$ cat config.mk
export PLATFORM = ihp-sg13g2
export DESIGN_NAME = line_renderer_flat
export DESIGN_NICKNAME = d
export VERILOG_FILES = /design/src/rtl/line_renderer_if.sv /design/src/rtl/line_renderer.sv /design/src/flat_wrapper.sv
export SDC_FILE = /design/constraint.sdc
export NUM_CORES = 1
export LEC_CHECK = 0
export BUFFER_PORTS_ARGS = -buffer_cell sg13g2_buf_2
export CELL_PAD_IN_SITES_DETAIL_PLACEMENT = 0
export CELL_PAD_IN_SITES_GLOBAL_PLACEMENT = 2
export CORE_ASPECT_RATIO = 0.9
export CORE_MARGIN = 17
export CORE_UTILIZATION = 39
export CTS_BUF_LIST = sg13g2_buf_8
export DETAILED_ROUTE_END_ITERATION = 8
export GPL_TIMING_DRIVEN = 0
export PLACE_DENSITY = 0.94
export SKIP_LAST_GASP = 1
export SLEW_MARGIN = 20
export SYNTH_ARGS = -nofsm -noshare
export SYNTH_HDL_FRONTEND = slang
export SYNTH_SLANG_ARGS = --single-unit
export TNS_END_PERCENT = 1
$ cat constraint.sdc
create_clock -name clk -period 3.6 [get_ports clk]
set_input_delay 0.18 -clock clk [delete_from_list [all_inputs] [get_ports clk]]
set_output_delay 0.18 -clock clk [all_outputs]
set_load 0.01 [all_outputs]
$ cat src/rtl/line_renderer_if.sv
// Line command and pixel-write bundle between the animation stage, line_renderer and the frame buffer.
// The master side issues commands and observes status; the slave side is the renderer.
interface line_renderer_if #(
  parameter int X_WIDTH = 10,
  parameter int Y_WIDTH = 9
);
  logic               start;
  logic [X_WIDTH-1:0] x0;
  logic [X_WIDTH-1:0] x1;
  logic [Y_WIDTH-1:0] y0;
  logic [Y_WIDTH-1:0] y1;
  logic               color_in;
  logic               busy;
  logic               plot;
  logic [X_WIDTH-1:0] x;
  logic [Y_WIDTH-1:0] y;
  logic               pixel_color;
  logic               done;

  modport master (
    output start, x0, y0, x1, y1, color_in,
    input  busy, plot, x, y, pixel_color, done
  );

  modport slave (
    input  start, x0, y0, x1, y1, color_in,
    output busy, plot, x, y, pixel_color, done
  );
endinterface

$ cat src/rtl/line_renderer.sv
// Bresenham line rasteriser: one pixel per clock from (x0,y0) to (x1,y1), start/busy/done handshake.
// Optional macro LINE_CLIP_EN suppresses plot strobes for points outside MAX_X x MAX_Y.
//
//   state   | meaning
//   IDLE    | waiting for start, endpoints and colour latched on acceptance
//   SETUP   | derive dx/dy/sx/sy/err, load current point with (x0,y0)
//   DRAW    | present current point, step towards (x1,y1)
//   DONE    | one-cycle done pulse, back to IDLE
module line_renderer #(
  parameter int X_WIDTH = 10,
  parameter int Y_WIDTH = 9,
  parameter int MAX_X   = 640,
  parameter int MAX_Y   = 480
) (
  input logic            clk,
  input logic            reset,
  line_renderer_if.slave bus
);
  localparam int DW = X_WIDTH + 2;
  localparam int EW = X_WIDTH + 3;

  localparam logic [1:0] S_IDLE  = 2'd0;
  localparam logic [1:0] S_SETUP = 2'd1;
  localparam logic [1:0] S_DRAW  = 2'd2;
  localparam logic [1:0] S_DONE  = 2'd3;

  localparam logic [X_WIDTH-1:0] X_ONE = 1;
  localparam logic [Y_WIDTH-1:0] Y_ONE = 1;
  localparam logic [X_WIDTH:0]   MAX_X_W = MAX_X[X_WIDTH:0];
  localparam logic [Y_WIDTH:0]   MAX_Y_W = MAX_Y[Y_WIDTH:0];

  logic [1:0]          state_q, state_d;
  logic [X_WIDTH-1:0]  x0_q, x0_d, x1_q, x1_d, x_q, x_d;
  logic [Y_WIDTH-1:0]  y0_q, y0_d, y1_q, y1_d, y_q, y_d;
  logic                color_q, color_d;
  logic signed [DW-1:0] dx_q, dx_d, dy_q, dy_d, err_q, err_d;
  logic                sx_q, sx_d, sy_q, sy_d;

  logic signed [DW-1:0] x0_s, x1_s, y0_s, y1_s, adx, ady;
  logic signed [EW-1:0] e2, dx_e, dy_e;
  logic                 step_x, step_y, at_end, draw, in_range;

  assign x0_s = signed'(DW'(x0_q));
  assign x1_s = signed'(DW'(x1_q));
  assign y0_s = signed'(DW'(y0_q));
  assign y1_s = signed'(DW'(y1_q));
  assign adx  = (x1_s >= x0_s) ? (x1_s - x0_s) : (x0_s - x1_s);
  assign ady  = (y1_s >= y0_s) ? (y1_s - y0_s) : (y0_s - y1_s);

  // e2 gets one extra bit so doubling err can never wrap
  assign e2     = signed'({err_q, 1'b0});
  assign dx_e   = EW'(dx_q);
  assign dy_e   = EW'(dy_q);
  assign step_x = (e2 >= dy_e);
  assign step_y = (e2 <= dx_e);
  assign at_end = (x_q == x1_q) && (y_q == y1_q);

  always_comb begin
    state_d = state_q;
    x0_d    = x0_q;
    x1_d    = x1_q;
    y0_d    = y0_q;
    y1_d    = y1_q;
    color_d = color_q;
    x_d     = x_q;
    y_d     = y_q;
    dx_d    = dx_q;
    dy_d    = dy_q;
    err_d   = err_q;
    sx_d    = sx_q;
    sy_d    = sy_q;
    case (state_q)
      S_IDLE: begin
        if (bus.start) begin
          x0_d    = bus.x0;
          x1_d    = bus.x1;
          y0_d    = bus.y0;
          y1_d    = bus.y1;
          color_d = bus.color_in;
          state_d = S_SETUP;
        end
      end
      S_SETUP: begin
        dx_d    = adx;
        dy_d    = -ady;
        sx_d    = (x0_q < x1_q);
        sy_d    = (y0_q < y1_q);
        err_d   = adx - ady;
        x_d     = x0_q;
        y_d     = y0_q;
        state_d = S_DRAW;
      end
      S_DRAW: begin
        if (at_end) begin
          state_d = S_DONE;
        end else begin
          if (step_x) x_d = sx_q ? (x_q + X_ONE) : (x_q - X_ONE);
          if (step_y) y_d = sy_q ? (y_q + Y_ONE) : (y_q - Y_ONE);
          err_d = err_q + (step_x ? dy_q : '0) + (step_y ? dx_q : '0);
        end
      end
      S_DONE:  state_d = S_IDLE;
      default: state_d = S_IDLE;
    endcase
  end

  always_ff @(posedge clk) begin
    if (reset) begin
      state_q <= S_IDLE;
      x0_q    <= '0;
      x1_q    <= '0;
      y0_q    <= '0;
      y1_q    <= '0;
      color_q <= 1'b0;
      x_q     <= '0;
      y_q     <= '0;
      dx_q    <= '0;
      dy_q    <= '0;
      err_q   <= '0;
      sx_q    <= 1'b0;
      sy_q    <= 1'b0;
    end else begin
      state_q <= state_d;
      x0_q    <= x0_d;
      x1_q    <= x1_d;
      y0_q    <= y0_d;
      y1_q    <= y1_d;
      color_q <= color_d;
      x_q     <= x_d;
      y_q     <= y_d;
      dx_q    <= dx_d;
      dy_q    <= dy_d;
      err_q   <= err_d;
      sx_q    <= sx_d;
      sy_q    <= sy_d;
    end
  end

  assign draw     = (state_q == S_DRAW);
  assign in_range = ({1'b0, x_q} < MAX_X_W) && ({1'b0, y_q} < MAX_Y_W);

`ifdef LINE_CLIP_EN
  assign bus.plot = draw && in_range;
`else
  // off-screen points are still strobed; the frame buffer must drop them
  logic unused_in_range;
  assign unused_in_range = in_range;
  assign bus.plot        = draw;
`endif

  assign bus.busy        = (state_q != S_IDLE);
  assign bus.done        = (state_q == S_DONE);
  assign bus.x           = x_q;
  assign bus.y           = y_q;
  assign bus.pixel_color = draw && color_q;
endmodule

$ cat src/flat_wrapper.sv
// flat-port wrapper written by rule: the top's interface ports become plain ports
module line_renderer_flat 
#(
  parameter int X_WIDTH = 10,
  parameter int Y_WIDTH = 9,
  parameter int MAX_X   = 640,
  parameter int MAX_Y   = 480
)
  (clk, reset, bus_start, bus_x0, bus_y0, bus_x1, bus_y1, bus_color_in, bus_busy, bus_plot, bus_x, bus_y, bus_pixel_color, bus_done);
  line_renderer_if #(.X_WIDTH(X_WIDTH), .Y_WIDTH(Y_WIDTH)) bus_i ();
  input logic clk;
  input logic reset;
  input wire logic [$bits(bus_i.start)-1:0] bus_start;
  input wire logic [$bits(bus_i.x0)-1:0] bus_x0;
  input wire logic [$bits(bus_i.y0)-1:0] bus_y0;
  input wire logic [$bits(bus_i.x1)-1:0] bus_x1;
  input wire logic [$bits(bus_i.y1)-1:0] bus_y1;
  input wire logic [$bits(bus_i.color_in)-1:0] bus_color_in;
  output wire logic [$bits(bus_i.busy)-1:0] bus_busy;
  output wire logic [$bits(bus_i.plot)-1:0] bus_plot;
  output wire logic [$bits(bus_i.x)-1:0] bus_x;
  output wire logic [$bits(bus_i.y)-1:0] bus_y;
  output wire logic [$bits(bus_i.pixel_color)-1:0] bus_pixel_color;
  output wire logic [$bits(bus_i.done)-1:0] bus_done;
  assign bus_i.start = bus_start;
  assign bus_i.x0 = bus_x0;
  assign bus_i.y0 = bus_y0;
  assign bus_i.x1 = bus_x1;
  assign bus_i.y1 = bus_y1;
  assign bus_i.color_in = bus_color_in;
  assign bus_busy = bus_i.busy;
  assign bus_plot = bus_i.plot;
  assign bus_x = bus_i.x;
  assign bus_y = bus_i.y;
  assign bus_pixel_color = bus_i.pixel_color;
  assign bus_done = bus_i.done;
  line_renderer #(.X_WIDTH(X_WIDTH), .Y_WIDTH(Y_WIDTH), .MAX_X(MAX_X), .MAX_Y(MAX_Y)) u_core (.clk(clk), .reset(reset), .bus(bus_i));
endmodule
==> metrics.yaml, run 1 <==
portBuffers: 63
dp_hpwl_um: 35960
place_area_um2: 18030
path_clk_slew_ns: 0.04
wl_per_cell_um: 27.95
synth-seq-cells: 94
hold_class: "in2reg"
hold_violations: 0
end_kind: "flip-flop"
arrival_ns: 3.46
ant_nets: 0
dr_total_vias: 9570
rsz0062_at_grt: "false"
ys.flop_type: "dfrbpq_1"
wirelength_um: 43480
syn2layout_area_growth_pct: 13.18
synth_top_area_frac: 0.2812
cts_tree: "done"
syn_area_per_cell_um2: 12.46
fmax_mhz: 298.9
r2r-start: "u_core.y0_q[3]"
synth.distinct_cells: 41
cts.root.buffer_cell: "buf_8"
drtPass1Iterations: 5
switchingPower_w: 0.001628
relSlewSlack: 0.7119
drv_fanout: 1
drv_cap: 0
antenna_found_initial: 0
start_util: 0.4021
worstHoldStart: "bus_y1[5]"
finalCriticalPeriod_ns: 3.345
internal_power_w: 0.002746
core_um2: 40730
synth_area_um2: 16380
setup_tns_ns: 0
setup_viol: 0
viasPerCell: 6.150
power_density_nw_per_um2: 236.0
yosys-top-cells-count: "180 x nand2_1, 137 x nor2_1, 125 x a21oi_1"
rows: 50
ys_seq_area_frac: 0.2812
cts.sinks: 94
grt_max_degree: 17
worstPathRequired_ns: 3.71
final_max_slew_viol_count: 0
cts_hold_buf: 0
cts_buffers: 17
comb_power_share: 0.487
reg2reg_depth: 21
final_area_um2: 18540
min_period_over_period: 0.9292
pwr-share-clk: 0.144
synth_area_leader_cell: "dfrbpq_1"
clkLatencyLatePin_ns: 0.24
cts.htree.levels: 4
die_w_um: 250.0
initialDrtViolationCount: 671
yosys-top-cells-area: "dfrbpq_1 28%, nand2_1 8.0%, a21oi_1 6.9%, o21ai_1 6.3%, nor2_1 6.1%"
swShare: 0.3720
drive_gt1_frac: 0.1041
gp_congestion: 0.5080
drc_errors: 0
peakVddDrop_mv: 7.292
clockBufferDepth: 2
crit_type: "reg2reg"
failed_checks: "max-fanout violations"
netlist_instances: 1315
ios: 65
holdPathStages: 3
finalClockSkew_ns: 0.007622
fin_nets: 1598
status: "finished, violations left"
hold_ws_ns: 0.1054
yosysMostFrequentCell: "nand2_1"
rrSetupSlack_ns: 0.25
insertedDiodeCount: 0
n_tap_cell: 0
grt_first_pass_wirelength_um: 65470
power_frac_seq: 0.369
tightest_slew_ns: 0.7223
worstPathMaxFanout: 8
power.leakage_nw: 1447
gr-total-overflow: 0
grt_use_total: 0.1010
dieArea_um2: 57110
min_to: "u_core.y1_q[5]"
start_kind: "flip-flop"
synth-warning-count: 1
fp.dieH_um: 228.4
reg2reg_to: "u_core.err_q[9]"
grt_pass1_vias: 9535
==> worst max-delay path: stages (launching register included) <==
cell and delay, ns:
dfrbpq_1 0.17, buf_2 0.07, buf_1 0.17, nor2b_1 0.17, a21oi_1 0.06, o21ai_1 0.09, o21ai_1 0.21, o21ai_1 0.16
nand3_1 0.15, buf_8 0.11, buf_1 0.16, nor2_2 0.21, mux2_2 0.25, xnor2_1 0.19, o21ai_1 0.13, nor3_1 0.07
nor3_2 0.23, a21oi_1 0.10, nor4_2 0.21, or3_1 0.15, a21oi_2 0.06, o21ai_1 0.09
==> power by group through the flow <==
stage | clock network (W) | logic (W) | registers (W)
2_1_floorplan | 0 | 0.00154 | 0.00161
3_5_place_dp | 0 | 0.00207 | 0.00163
4_1_cts | 0.000643 | 0.00208 | 0.00162
6_report | 0.000630 | 0.00213 | 0.00162
3_3_place_gp | 0 | 0.00199 | 0.00163
5_1_grt | 0.000682 | 0.00235 | 0.00162
==> registers in the layout (all words and copies together) (netlist names) <==
register,flops
u_core.bus.x,10
u_core.bus.y,9
u_core.color_q,1
u_core.dx_q,10
u_core.dy_q,10
u_core.err_q,12
u_core.state_q,2
u_core.sx_q,1
u_core.sy_q,1
u_core.x0_q,10
u_core.x1_q,10
u_core.y0_q,9
u_core.y1_q,9
==> through the flow <==
stage               setup slack (ns)  std cells    util  power (W)
detailed placement           0.09331       1527  0.4427   0.003706
finish                        0.2549       1556  0.4551   0.004375
floorplan                     0.8162       1408       -   0.003153
global placement              0.2828       1471  0.4327   0.003622
global route                0.009194       1556  0.4551   0.004653
CTS                          0.08282       1546  0.4528   0.004345
==> cell families (layout without fill, tap and decap cells) <==
logic type / Yosys count / count (layout) / share of synthesized area
other: 1 / 94 / 0.0004431
and+or+nand+nor: 616 / 616 / 0.3287
buffers and inverters: 172 / 320 / 0.09361
AOI/OAI and AO/OA: 329 / 329 / 0.2022
DFF: 94 / 94 / 0.2812
xor gates and xnor gates: 93 / 93 / 0.08243
muxes: 10 / 10 / 0.01141
==> area by class of cell <==
type,instances,area (um^2)
plain buffers,121,1248
clock buffers,17,401.0
clock inverters,2,10.89
fillers,2627,22200
inverters,51,284.9
multi-input cells,1048,10240
flip-flops and latches,94,4605
tie cells,94,682.2
repair buffers,129,1061
==> how the worst max path moves through the flow <==
stage / start / endpoint / slack (ns) / cells after the start
2_1_floorplan: u_core.err_q[8] / u_core.err_q[10] / 0.82 / 19
3_3_place_gp: u_core.err_q[11] / u_core.err_q[10] / 0.28 / 19
3_5_place_dp: u_core.err_q[11] / u_core.err_q[10] / 0.09 / 20
4_1_cts: u_core.err_q[11] / u_core.err_q[10] / 0.08 / 20
5_1_grt: u_core.x0_q[5] / u_core.err_q[11] / 0.009 / 18
6_report: u_core.y0_q[3] / u_core.err_q[9] / 0.25 / 21
==> cell usage in the layout (no fill, tap or decap), types with 7 or more instances in the layout <==
master,instances
buf_8,33
dfrbpq_1,94
inv_1,49
and2_1,27
a221oi_1,28
buf_1,138
nor2_1,137
nand2_1,180
nor3_1,47
a21o_1,28
buf_2,85
o21ai_1,113
or2_1,11
xor2_1,42
nand3_1,35
and4_1,7
a21oi_1,125
nand4_1,21
buf_4,11
nor4_1,18
nand2b_1,45
a22oi_1,32
tiehi,94
nor2b_1,33
xnor2_1,51
nand3b_1,7
and3_1,13
or4_1,7
mux2_1,7
==> layer usage <==
metal	routed length (um)	vias to the layer above	track usage
Metal5	39	-	0
Metal3	21080	270	0.1806
Metal1	-	4947	-
Metal4	1482	10	0.002287
Metal2	20890	4343	0.2250
==> timing repair <==
| action | in CTS | in global routing |
|---|---|---|
| endpoints found under the hold margin | 0 | 0 |
| setup endpoints to repair | 0 | 5 |
| setup buffers | 0 | 10 |
| gates resized for setup | 0 | 4 |
No activity file was read; power rests on OpenSTA's default activity.
==> run 2: changes to the inputs <==
- CORE_UTILIZATION: 39 -> 40
- PLACE_DENSITY: 0.94 -> 0.95
- clock period: 3.6 -> 4.08 ns (I/O delays scaled with it)
==> run 2 against run 1 <==
Critical path type unchanged. Wire length increased by 0.41%. Non-clock buffer count is 10 lower. The flow still finishes with violations (max-fanout violations). Global-route usage rose by 0.34 points. Design area down 0.51%. Cell count fell by 0.64%. Largest cell class unchanged.
==> metrics.yaml, run 2 (same netlist as run 1, synthesis figures left out) <==
hold_class: "in2reg"
cts-resized-gates: 0
layout_common_cells: "180 x nand2_1, 137 x nor2_1, 134 x buf_1"
grt_first_pass_wirelength_um: 66990
holdPathStages: 3
min_period_over_period: 0.8899
clkLatencyLatePin_ns: 0.24
cp-startpoint: "u_core.err_q[11]"
drive_gt1_frac: 0.1003
initialDrtViolationCount: 567
insertedDiodeCount: 0
final_max_slew_viol_count: 0
final_cells: 1546
gr-total-overflow: 0
cts.root.buffer_cell: "buf_8"
wl_per_cell_um: 28.24
drtPass1Iterations: 5
crit_type: "reg2reg"
gp_congestion: 0.4908
min_to: "u_core.y1_q[6]"
cts.htree.levels: 4
dp_cells: 1527
peakVddDrop_mv: 3.573
path_clk_slew_ns: 0.03
cts_setup_buffers: 0
n_tap_cell: 0
clockBufferDepth: 2
start_util: 0.4075
cts_hold_buf: 0
metal3_length_um: 21160
wirelength_um: 43660
core_um2: 40190
cts_buffers: 17
failed_checks: "max-fanout violations"
finalCriticalPeriod_ns: 3.631
r2r-start: "u_core.err_q[11]"
dp_hpwl_um: 36020
setup_viol: 0
rrSetupSlack_ns: 0.45
portBuffers: 63
hold_violations: 0
largest_reg_flops: 12
dr_total_vias: 9534
power.leakage_nw: 1416
topRoutingLayerUsed: "Metal5"
rows: 50
ant_nets: 0
syn2layout_area_growth_pct: 12.61
drv_cap: 0
rsz0062_at_grt: "false"
relSlewSlack: 0.7060
regArea_um2: 4605
power_density_nw_per_um2: 210.0
end_kind: "flip-flop"
reg2reg_to: "u_core.err_q[10]"
tightest_slew_ns: 0.7372
metal2_length_um: 21120
fillers: 2612
grt_use_total: 0.1043
drv_fanout: 1
antenna_found_initial: 0
worstPathMaxFanout: 8
final_common_cell: "nand2_1"
worstHoldStart: "bus_y1[6]"
fp.dieH_um: 226.0
viasPerCell: 6.167
finalClockSkew_ns: 0.01064
arrival_ns: 3.74
cts_tree: "done"
setup_tns_ns: 0
reg2reg_depth: 20
multi_input_comb_area_um2: 10230
metal4_length_um: 1265
start_kind: "flip-flop"
fin_nets: 1588
ios: 65
grt_max_degree: 17
cts.sinks: 94
largest_register: "u_core.err_q"
dieArea_um2: 55880
status: "finished, violations left"
fmax_mhz: 275.4
worstPathRequired_ns: 4.19
drc_errors: 0
die_w_um: 247.3
grt_pass1_vias: 9628
[run 2: report_power, final]
part	internal, W	switching, W
registers	0.00138	0.0000445
logic	0.000723	0.00115
clock network	0.000306	0.000265
total	0.00241	0.00146
[run 2: final cells by class]
| class | count | share of cell area |
|---|---|---|
| Buffer | 121 | 0.06768 |
| Clock buffer | 17 | 0.02174 |
| Clock inverter | 2 | 0.0005903 |
| Inverter | 51 | 0.01545 |
| Multi-Input combinational cell | 1048 | 0.5548 |
| Sequential cell | 94 | 0.2497 |
| Tie cell | 94 | 0.03699 |
| Timing Repair Buffer | 119 | 0.05303 |
[run 2: worst max-delay path by stage]
stage	slack, ns	to	cells past startpoint
after CTS	0.44	u_core.err_q[10]	20
final	0.45	u_core.err_q[10]	20
after detailed placement	0.47	u_core.err_q[10]	20
after global routing	0.01	u_core.err_q[10]	20
after floorplan	1.30	u_core.err_q[10]	19
after global placement	0.70	u_core.err_q[10]	19
[run 2: through the flow]
| stage | hold slack [ns] | instance area (um^2) | setup WS (ns) | util | total power (W) |
|---|---|---|---|---|---|
| 3_5_place_dp | 0.3104 | 18030 | 0.4663 | 0.4487 | 0.003287 |
| 2_1_floorplan | 0.2766 | 17050 | 1.296 | - | 0.002782 |
| 3_3_place_gp | 0.2860 | 17630 | 0.7004 | 0.4386 | 0.003196 |
| 5_1_grt | 0.1012 | 18440 | 0.01437 | 0.4589 | 0.004116 |
| 4_1_cts | 0.1116 | 18440 | 0.4444 | 0.4589 | 0.003862 |
| 6_report | 0.1349 | 18440 | 0.4492 | 0.4589 | 0.003873 |
[run 2: per-layer routing]
layer | track usage | vias up
Metal4 | 0.002496 | 12
Metal2 | 0.2347 | 4351
Metal3 | 0.1849 | 242
Metal5 | 0 | -
Metal1 | - | 4929
[run 2: critical path, stage by stage (launching register included)]
cell	delay, ns
dfrbpq_1	0.17
buf_2	0.10
buf_1	0.18
and2_1	0.19
or2_1	0.10
nand4_1	0.12
buf_2	0.13
o21ai_1	0.22
xnor2_1	0.26
mux2_1	0.21
a221oi_1	0.21
o21ai_1	0.13
a221oi_1	0.26
nand3b_1	0.13
a221oi_1	0.26
o21ai_1	0.11
buf_4	0.10
a221oi_1	0.22
nand3_1	0.13
a221oi_1	0.15
a21oi_1	0.10
